**src/rtl/mod_counter.sv**
```systemverilog
// mod_counter: parametrised synchronous modulo counter with clear, load and
// a combinational carry/borrow out for cascading stages.
//
// Optional feature macro: COUNTER_UPDOWN_EN
//   defined   -> an updown port selects the direction (1 = up, 0 = down)
//   undefined -> no updown port; the counter only counts up
//
// The count always stays inside 0..MODULUS-1. Loads of out-of-range values
// clamp to MODULUS-1. Terminal detection and the load range check are done
// at WIDTH+1 bits, so MODULUS = 2^WIDTH needs no special handling.

module mod_counter #(
  parameter int unsigned     WIDTH   = 4,
  parameter longint unsigned MODULUS = 16
) (
  input  logic             clock,
  input  logic             sclr,
  input  logic             cin,
  input  logic             sload,
  input  logic [WIDTH-1:0] data,
`ifdef COUNTER_UPDOWN_EN
  input  logic             updown,
`endif
  output logic [WIDTH-1:0] q,
  output logic             cout
);

  // Largest modulus the counter width can represent.
  localparam longint unsigned MOD_LIMIT = 64'd1 << WIDTH;

  // Modulus at WIDTH+1 bits; holds 2^WIDTH without overflow.
  localparam logic [WIDTH:0]   MOD_EXT = (WIDTH+1)'(MODULUS);

  // Highest legal count, also the clamp value for out-of-range loads.
  localparam logic [WIDTH-1:0] MAX_VAL = WIDTH'(MODULUS - 64'd1);

  // Reject configurations the counter cannot implement.
  if (WIDTH < 1 || WIDTH > 32) begin : g_bad_width
    $error("mod_counter: WIDTH=%0d is outside 1..32", WIDTH);
  end
  if (MODULUS < 64'd2 || MODULUS > MOD_LIMIT) begin : g_bad_modulus
    $error("mod_counter: MODULUS=%0d is outside 2..2^WIDTH", MODULUS);
  end

  logic [WIDTH-1:0] q_q;
  logic [WIDTH-1:0] q_d;
  logic [WIDTH:0]   inc_ext;
  logic [WIDTH-1:0] up_val;
  logic [WIDTH-1:0] down_val;
  logic [WIDTH-1:0] step_val;
  logic [WIDTH-1:0] load_val;
  logic             count_up;
  logic             at_term;

  // Direction select; the up-only build behaves as updown tied high.
`ifdef COUNTER_UPDOWN_EN
  assign count_up = updown;
`else
  assign count_up = 1'b1;
`endif

  // Next-step values for both directions, wrap detection and load clamp.
  always_comb begin
    inc_ext  = {1'b0, q_q} + (WIDTH+1)'(1);
    up_val   = (inc_ext == MOD_EXT) ? '0 : inc_ext[WIDTH-1:0];
    down_val = (q_q == '0) ? MAX_VAL : q_q - WIDTH'(1);
    step_val = count_up ? up_val : down_val;
    at_term  = count_up ? (inc_ext == MOD_EXT) : (q_q == '0);
    load_val = ({1'b0, data} < MOD_EXT) ? data : MAX_VAL;
  end

  // Next-state selection: load beats count, count beats hold.
  always_comb begin
    // NOTE: defaulting q_d first keeps every path assigned, so no latch is inferred.
    q_d = q_q;
    if (sload) begin
      q_d = load_val;
    end else if (cin) begin
      q_d = step_val;
    end
  end

  // Count register with synchronous clear taking priority over everything.
  always_ff @(posedge clock) begin
    // NOTE: non-blocking assignment so every flop samples pre-edge values.
    if (sclr) begin
      q_q <= '0;
    end else begin
      q_q <= q_d;
    end
  end

  assign q = q_q;

  // Carry/borrow is high only in the cycle whose edge wraps the counter,
  // so it can feed the cin of the next stage directly.
  assign cout = cin & ~sclr & ~sload & at_term;

  // The stored count never leaves the legal range.
  a_q_in_range: assert property (@(posedge clock) ({1'b0, q_q} < MOD_EXT));

endmodule

```
**config.mk**
```make
export PLATFORM = ihp-sg13g2
export DESIGN_NAME = mod_counter
export DESIGN_NICKNAME = d
export VERILOG_FILES = /design/src/rtl/mod_counter.sv
export SDC_FILE = /design/constraint.sdc
export NUM_CORES = 1
export LEC_CHECK = 0
export BUFFER_PORTS_ARGS = -buffer_cell sg13g2_buf_2
export CORE_AREA = 30 30 93 96
export CTS_CLUSTER_SIZE = 7
export DETAILED_ROUTE_END_ITERATION = 10
export DIE_AREA = 0 0 123 126
export SLEW_MARGIN = 10
export SYNTH_ARGS = -nofsm -noshare
export SYNTH_HDL_FRONTEND = slang
export SYNTH_SLANG_ARGS = --single-unit
```
**constraint.sdc**
```tcl
create_clock -name clock -period 0.92 [get_ports clock]
set_input_delay 0.184 -clock clock [delete_from_list [all_inputs] [get_ports clock]]
set_output_delay 0.184 -clock clock [all_outputs]
set_load 0.03 [all_outputs]
```
; After elaboration in Yosys (flattened, before gate mapping)
; Index checks and enable logic that the tools add are counted.
[totals]
regBits = 4
inputBits = 8
output_inout_bits = 5
elab_cells = 12
[op_classes]
n_addsub = 1
n_eq_ne = 1
n_mux = 3
n_bitwise = 5
n_reduce_logical = 1
[op_table]
columns = op, count
row1 = $mux 4, 3
row2 = $add 4x1->5 const B, 1
row3 = $eq 5x5->1 const B, 1
row4 = $and 1x1->1, 3
row5 = $not 1->1, 2
row6 = $reduce_bool 2->1, 1

; Depth between registers and ports, before layout
; Gate-level depths: netlist of run 1.
[depth]
ltp_word = 5
ltp_mapped = 3
mapped_depth_nobuf = 3

; Least setup slack after synthesis of run 1
; Ideal clock, no wire load.
[synth_path]
kind = register -> output
startpoint = reg q_q[0] (netlist: q[0])
endpoint = out cout
arrival_time_ps = 910
t_required_ps = 736
slack_ps = -174
path_stages_with_launch = 3
n_path_buf = 0
cell_sequence = dfrbpq_1 > nand4_1 > nor4_1
[synth_between]
elab_chain_cells = 3
[synth_lines]
columns = element, line_no
row1 = from (decl), 45  ; logic [WIDTH-1:0] q_q;
row2 = from (signal assigned), 89  ; q_q <= q_d;
row3 = $add 4x1->5, 64  ; inc_ext = {1'b0, q_q} + (WIDTH+1)'(1);
row4 = $eq 5x5->1, 68  ; at_term = count_up ? (inc_ext == MOD_EXT) : (q_q == '0);
row5 = $and 1x1->1, 97  ; assign cout = cin & ~sclr & ~sload & at_term;
row6 = to (decl), 25  ; output logic cout
; No other way between the ends.

; Worst setup path in the final report of run 1
[layout_path]
startpoint = reg q_q[2] (netlist: q[2])
endpoint = out cout
; The elaborated chain is that of the path after synthesis.

==> flow_summary.json, run 1 <==
{
  "finalCritPeriodShare": 1.05,
  "ys_seq_area_frac": 0.498,
  "drv_fanout": 0,
  "cp.arrival_ns": 0.79,
  "dr.pass1.iters": 3,
  "cts_buffer_depth": 2,
  "clk_latency_ns": 0.14,
  "cts.htree.levels": 1,
  "routed_wl_mm": 1.23,
  "fin_nets": 58,
  "finalClockSkew_ns": 0.00452,
  "critPathMaxFanout": 2,
  "timing.fmax_ghz": 1.03,
  "grt_start_max_net_pins": 8,
  "multi_input_area_sq_um": 185,
  "core-area_sq_mm": 0.00401,
  "grt_pass1_wl_mm": 1.73,
  "worst_setup_path_end_kind": "primary output",
  "gp_congestion": 0.526,
  "drc_errors": 0,
  "power.density_mw_per_mm2": 734,
  "slew_violations": 0,
  "wl_per_cell_microns": 25.1,
  "dieArea_sq_mm": 0.0155,
  "track_usage": 0.0115,
  "antenna_cells": 0,
  "max_stage_delay_ns": 0.19,
  "fin_ws_ns": -0.0497,
  "critPathTopFamily": "simple AND/OR/NAND/NOR gates",
  "routed-wl-metal4_microns": 4,
  "drt-metal2-wl_microns": 539,
  "antenna_found_initial": 0,
  "tap_cells": 0,
  "worstPathRequired_ns": 0.74,
  "grt_overflow": 0,
  "start_util": 0.0982,
  "ant_nets": 0,
  "crit_path_top_delay_cell": "dfrbpq_2",
  "violations": "negative setup slack",
  "clk_transition_reported_paths_ns": 0.04,
  "hold_viol": 0,
  "finalSetupTns_ns": -0.0497,
  "cts-root-buf": "buf_2",
  "drv_cap": 0,
  "regArea_sq_um": 201,
  "wl_metal3_microns": 686,
  "yosysWarnings": 1,
  "cts.sinks": 4,
  "p_leak_nw": 212,
  "port_buffers": 12,
  "final_common_cell": "buf_2",
  "cts_made_buffers": 3,
  "path_buf_inv": 1,
  "fin_crit_ns": 0.970,
  "synth_compound_area_frac": 0.161,
  "rows": 17,
  "synth-simple-area-share": 0.134,
  "min_path_type": "primary input to register",
  "drive_above_1_share": 0.388,
  "pin_count": 13,
  "setup_viol": 1,
  "drtIter0Drc": 9,
  "synth_cell_types": 11,
  "tightest_slew_ns": 0.160,
  "cts.hold.buffers_added": 0,
  "area.growth.synth_to_final_pct": 55.3,
  "avgSynthCellArea_sq_um": 15.7,
  "tritoncts": "built",
  "vdd_drop_max_mv": 1.64,
  "grt_pass1_vias": 250,
  "rsz0062_at_grt": "true",
  "fp.dieW_microns": 123,
  "relSlewSlack": 0.936,
  "die_y_microns": 126,
  "postLayoutCoreUtil": 0.152,
  "outcome": "complete, but fails checks",
  "cp_cell_sequence": "nand4_1 -> nor4_2 -> buf_2",
  "post_cts_resize_count": 0,
  "fillers": 309,
  "synth.area.mux_share": 0,
  "final_cell_mix": "buf_2 (15), buf_1 (6), a21oi_1 (4), tiehi (4)",
  "synthXorXnorAreaFrac": 0.147,
  "synth_comb_area_leader": "compound AO/OA/AOI/OAI gates",
  "whs_ns": 0.180,
  "largest_register_ffs": 4,
  "vias_per_cell": 4.63,
  "dp_hpwl_mm": 1.01,
  "route.vias.total": 227,
  "syn_inst": 25,
  "ys_ff_latch": 4,
  "crit_path_start_kind": "register",
  "syn-cell-area_sq_um": 394,
  "critPathKind": "register to primary output"
}
==> per-layer routing <==
metal	share of wire	GRT usage	vias up
Metal1	-	-	131
Metal2	0.44	0.0209	94
Metal3	0.56	0.0243	2
Metal4	0.0033	0	0
Metal5	0	0	-
==> final timing paths <==
kind	from	to	slack, ns	cells past startpoint
worst max-delay path	q[2]$_SDFFE_PP0P_	cout	-0.05	3
worst min-delay path	sclr	q[0]$_SDFFE_PP0P_	0.18	2
worst max register to register	q[2]$_SDFFE_PP0P_	q[3]$_SDFFE_PP0P_	0.17	4
worst min register to register	q[3]$_SDFFE_PP0P_	q[3]$_SDFFE_PP0P_	0.41	3
==> Yosys cell counts (all sizes together) <==
cell / count / area (sq um)
a21oi: 4 / 36.3
dfrbpq: 4 / 196
inv: 3 / 16.3
nand2: 3 / 21.8
o21ai: 3 / 27.2
xor2: 3 / 43.5
nand3: 1 / 9.07
nand4: 1 / 10.9
nor4: 1 / 10.9
tiehi: 1 / 7.26
xnor2: 1 / 14.5
==> through the flow <==
step | cell area [sq um] | total power [W] | setup slack [ns] | cells
6_report | 611 | 0.000449 | -0.0497 | 49
5_1_grt | 611 | 0.000468 | -0.109 | 49
4_1_cts | 611 | 0.000450 | -0.0471 | 49
3_5_place_dp | 555 | 0.000323 | 0.0122 | 42
3_3_place_gp | 555 | 0.000322 | 0.0687 | 42
2_1_floorplan | 432 | 0.000293 | 0.0128 | 28
==> cells by family (layout without fill, tap and decap cells) <==
family          Yosys count  after routing
simple gates              6              6
other cells               1              4
xor+xnor                  4              4
buf+inv                   3             24
compound gates            7              7
flops                     4              4
==> layout make-up <==
type	count	share of cell area
clock buffer	4	0.0564
inverter	3	0.0267
multi-input combinational	17	0.303
sequential	4	0.329
tie	4	0.0475
timing repair buffer	17	0.237
==> power breakdown <==
group	total (W)	internal, W	switching, W
clock	0.000124	0.0000758	0.0000475
combinational	0.0000686	0.0000276	0.0000410
sequential	0.000257	0.000252	0.00000424
==> what timing repair did <==
action / CTS / global route
endpoints found under the setup margin: 1 / 1
pin swaps: 2 / 0
setup buffers: 3 / 0
Note: power is estimated with default switching activity, not from simulation.
==> inputs of run 2 (changes only) <==
--- a/config.mk
+++ b/config.mk
@@ -10,6 +10,7 @@
 export CTS_CLUSTER_SIZE = 7
 export DETAILED_ROUTE_END_ITERATION = 10
 export DIE_AREA = 0 0 123 126
+export GPL_TIMING_DRIVEN = 0
 export SLEW_MARGIN = 10
 export SYNTH_ARGS = -nofsm -noshare
 export SYNTH_HDL_FRONTEND = slang
==> flow_summary.json, run 2 (synthesized netlist as in run 1, its figures left out) <==
{
  "clk_transition_reported_paths_ns": 0.03,
  "tightest_slew_ns": 0.121,
  "cts.hold.buffers_added": 0,
  "ant_nets": 0,
  "whs_ns": 0.175,
  "start_util": 0.0982,
  "post_cts_resize_count": 0,
  "finalClockSkew_ns": 0.00509,
  "wl_per_cell_microns": 23.2,
  "outcome": "complete, but fails checks",
  "fin_ws_ns": -0.0324,
  "die_y_microns": 126,
  "clk_latency_ns": 0.14,
  "hold_viol": 0,
  "routed_wl_mm": 1.14,
  "setup_viol": 1,
  "wl_metal3_microns": 598,
  "drv_fanout": 0,
  "grt_start_max_net_pins": 8,
  "crit_path_start_kind": "register",
  "drc_errors": 0,
  "route.vias.total": 218,
  "vdd_drop_max_mv": 2.19,
  "finalCritPeriodShare": 1.04,
  "place_area_sq_um": 541,
  "tritoncts": "built",
  "grtUsagemetal4": 0,
  "port_buffers": 12,
  "drv_cap": 0,
  "worst_setup_path_end_kind": "primary output",
  "cts.htree.levels": 1,
  "dp_slack_ns": -0.0320,
  "track_usage": 0.0112,
  "routed-wl-metal4_microns": 0,
  "area.growth.synth_to_final_pct": 55.8,
  "cts.sinks": 4,
  "cts_made_buffers": 3,
  "grt_pass1_vias": 258,
  "power.density_mw_per_mm2": 722,
  "cp.arrival_ns": 0.77,
  "dp_hpwl_microns": 953,
  "final_common_cell": "buf_2",
  "grt_overflow": 0,
  "slew_violations": 0,
  "largest_register_ffs": 4,
  "vias_per_cell": 4.45,
  "gp_congestion": 0.525,
  "critPathMaxFanout": 2,
  "postLayoutCoreUtil": 0.153,
  "violations": "negative setup slack",
  "finalInstanceArea_sq_um": 613,
  "cts_buffer_depth": 2,
  "cts-root-buf": "buf_2",
  "dr.pass1.iters": 3,
  "timing.fmax_ghz": 1.05,
  "critPathKind": "register to primary output",
  "fin_nets": 58,
  "antenna_found_initial": 0,
  "pin_count": 13,
  "rows": 17,
  "grt_use_metal3": 0.0218,
  "top_usage_layer": "Metal2",
  "tap_cells": 0,
  "relSlewSlack": 0.952,
  "p_leak_nw": 213,
  "final_cell_mix": "buf_2 (16), buf_1 (5), a21oi_1 (4), tiehi (4)",
  "finalSetupTns_ns": -0.0324,
  "fillers": 302,
  "min_path_type": "primary input to register",
  "drt-metal2-wl_microns": 538,
  "fp.dieW_microns": 123,
  "core-area_sq_mm": 0.00401,
  "antenna_cells": 0,
  "rsz0062_at_grt": "true",
  "drtIter0Drc": 9,
  "drive_above_1_share": 0.408,
  "fin_crit_ns": 0.952,
  "worstPathRequired_ns": 0.74,
  "dieArea_sq_mm": 0.0155,
  "grt_pass1_wl_mm": 1.66,
  "gr-usage-metal2": 0.0230
}
## run 2: path summary, 6_finish.rpt
| kind | slack, ns | cells past startpoint | to | start |
|---|---|---|---|---|
| max | -0.03 | 4 | cout | q[2]$_SDFFE_PP0P_ |
| min reg2reg | 0.41 | 3 | q[3]$_SDFFE_PP0P_ | q[3]$_SDFFE_PP0P_ |
| max reg2reg | 0.18 | 5 | q[3]$_SDFFE_PP0P_ | q[2]$_SDFFE_PP0P_ |
| min | 0.18 | 2 | q[0]$_SDFFE_PP0P_ | sclr |
## run 2: timing repair
item / CTS / global route
setup buffers: 4 / 1
cloned: 0 / 0
pin swaps: 2 / 0
endpoints found under the setup margin: 1 / 1
## run 2: per-layer routing
metal,vias up,part of all wire
Metal1,132,-
Metal2,86,0.47
Metal3,0,0.53
Metal4,0,0
Metal5,-,0
## run 2: through the flow
stage          power [W]  cells
6_report        0.000443     49
5_1_grt         0.000465     49
4_1_cts         0.000448     48
3_5_place_dp    0.000322     40
3_3_place_gp    0.000321     40
2_1_floorplan   0.000293     28
## run 2: power breakdown
part / switching (W) / internal (W)
clock network: 0.0000433 / 0.0000757
registers: 0.00000368 / 0.000253
logic: 0.0000401 / 0.0000272
## run 2: final cells by class
| type | count | area (sq um) | area share |
|---|---|---|---|
| Clock buffer | 4 | 34.5 | 0.0562 |
| Inverter | 3 | 16.3 | 0.0266 |
| Multi-Input combinational cell | 17 | 185 | 0.302 |
| Sequential cell | 4 | 201 | 0.328 |
| Tie cell | 4 | 29.0 | 0.0473 |
| Timing Repair Buffer | 17 | 147 | 0.240 |
## run 2: worst max-delay path, stage by stage, from the launching register on
cell and delay, ns:
dfrbpq_2 0.18, nand4_1 0.11, buf_2 0.10, nor4_2 0.09, buf_2 0.15
==> inputs of run 3 (changes only) <==
--- a/config.mk
+++ b/config.mk
@@ -6,11 +6,12 @@
 export NUM_CORES = 1
 export LEC_CHECK = 0
 export BUFFER_PORTS_ARGS = -buffer_cell sg13g2_buf_2
-export CORE_AREA = 30 30 93 96
+export CORE_AREA = 18 18 81 84
 export CTS_CLUSTER_SIZE = 7
 export DETAILED_ROUTE_END_ITERATION = 10
-export DIE_AREA = 0 0 123 126
+export DIE_AREA = 0 0 99 102
 export GPL_TIMING_DRIVEN = 0
+export SETUP_SLACK_MARGIN = 0.5
 export SLEW_MARGIN = 10
 export SYNTH_ARGS = -nofsm -noshare
 export SYNTH_HDL_FRONTEND = slang
==> flow_summary.json, run 3 (synthesized netlist as in run 1, its figures left out) <==
{
  "min_path_type": "primary input to register",
  "core-area_sq_mm": 0.00401,
  "dieArea_sq_mm": 0.0101,
  "hold_viol": 0,
  "cts.sinks": 4,
  "whs_path_depth": 2,
  "area.growth.synth_to_final_pct": 81.6,
  "fin_crit_ns": 0.936,
  "antenna_found_initial": 0,
  "path_buf_inv": 1,
  "wl_per_cell_microns": 21.3,
  "grt_pass1_wl_mm": 1.66,
  "tap_cells": 0,
  "grt_pass1_vias": 258,
  "routed-wl-metal4_microns": 0,
  "fin_ws_ns": -0.0159,
  "gp_congestion": 0.473,
  "fp.dieW_microns": 99,
  "largest_register_ffs": 4,
  "antenna_cells": 0,
  "drc_errors": 0,
  "crit_cells": 3,
  "wl_metal3_microns": 462,
  "fin_nets": 59,
  "worst_setup_path_end_kind": "primary output",
  "critPathTopFamily": "simple AND/OR/NAND/NOR gates",
  "max_stage_delay_ns": 0.18,
  "port_buffers": 12,
  "tightest_slew_ns": 0.156,
  "cts.htree.levels": 1,
  "cts_made_buffers": 3,
  "routed_wl_mm": 1.05,
  "drtIter0Drc": 12,
  "p_leak_nw": 210,
  "rr_worst_depth": 4,
  "cp.arrival_ns": 0.75,
  "setup_viol": 1,
  "timing.fmax_ghz": 1.07,
  "violations": "negative setup slack",
  "cts.hold.buffers_added": 0,
  "postLayoutCoreUtil": 0.178,
  "rsz0062_at_grt": "true",
  "p_total_w": 0.000465,
  "power.density_mw_per_mm2": 650,
  "route.vias.total": 215,
  "worstPathRequired_ns": 0.74,
  "ant_nets": 0,
  "crit_path_start_kind": "register",
  "cts_buffer_depth": 2,
  "grt_overflow": 0,
  "whs_ns": 0.179,
  "critPathMaxFanout": 2,
  "pin_count": 13,
  "critPathKind": "register to primary output",
  "drv_fanout": 0,
  "start_util": 0.0982,
  "outcome": "complete, but fails checks",
  "drv_cap": 0,
  "clk_latency_ns": 0.14,
  "rows": 17,
  "highest_layer": "Metal3",
  "relSlewSlack": 0.938,
  "vdd_drop_max_mv": 1.52,
  "final_cell_mix": "buf_2 (14), a21oi_1 (4), buf_8 (4), dfrbpq_2 (4), tiehi (4)",
  "drive_above_1_share": 0.490,
  "cts-root-buf": "buf_2",
  "drt-metal2-wl_microns": 583,
  "tritoncts": "built",
  "vias_per_cell": 4.39,
  "slew_violations": 0,
  "final_common_cell": "buf_2",
  "grt_start_max_net_pins": 8,
  "clk_transition_reported_paths_ns": 0.03,
  "finalClockSkew_ns": 0.00323,
  "die_y_microns": 102,
  "crit_path_top_delay_cell": "dfrbpq_2",
  "finalCritPeriodShare": 1.02,
  "dr.pass1.iters": 4,
  "cp_cell_sequence": "nand4_1 -> nor4_2 -> buf_2",
  "track_usage": 0.0170
}
[run 3: cell count changes in the layout (fill, tap and decap cells not counted)]
cell      change
buf_2         -2
buf_16        +1
dfrbpq_1      -1
buf_1         -3
dfrbpq_2      +1
buf_8         +4
[run 3: area by class of cell]
class                           count  area [sq um]
Clock buffer                        3          27.2
Fill cell                         294          3290
Inverter                            3          16.3
Multi-Input combinational cell     17           185
Sequential cell                     4           203
Tie cell                            4          29.0
Timing Repair Buffer               18           254
[run 3: what timing repair did]
| item | 4_1_cts | 5_1_grt |
|---|---|---|
| endpoints found under the setup margin | 9 | 9 |
| hold endpoints to repair | 0 | 0 |
| setup buffers | 5 | 1 |
| pin swaps | 3 | 0 |
| gates resized for setup | 12 | 2 |
[run 3: through the flow]
stage          TNS [ns]  instance area, sq um  instances  worst slack, ns
3_5_place_dp    -0.0268                   543         40          -0.0268
4_1_cts         -0.0301                   684         48          -0.0301
2_1_floorplan         0                   434         28           0.0140
6_report        -0.0159                   715         49          -0.0159
5_1_grt         -0.0846                   715         49          -0.0846
3_3_place_gp    -0.0276                   543         40          -0.0276
[run 3: path summary, 6_finish.rpt]
path | slack, ns | start | end
worst min-delay path | 0.18 | sclr | q[0]$_SDFFE_PP0P_
worst min register to register | 0.44 | q[3]$_SDFFE_PP0P_ | q[3]$_SDFFE_PP0P_
worst max-delay path | -0.02 | q[2]$_SDFFE_PP0P_ | cout
worst max register to register | 0.15 | q[2]$_SDFFE_PP0P_ | q[3]$_SDFFE_PP0P_
[run 3: worst register-to-register path: stages (launching register included)]
cell and delay [ns]:
dfrbpq_2 0.18, nand4_1 0.17, buf_1 0.11, xnor2_1 0.09, a21oi_1 0.08
[run 3: report_power, final]
part | internal [W] | switching [W]
clock | 0.0000635 | 0.0000408
combinational | 0.0000573 | 0.0000446
sequential | 0.000254 | 0.00000471
total | 0.000375 | 0.0000901
[run 3: layer usage]
metal,track usage,vias to the layer above
Metal4,0,0
Metal3,0.0286,0
Metal2,0.0404,84
Metal1,-,131
Metal5,0,-
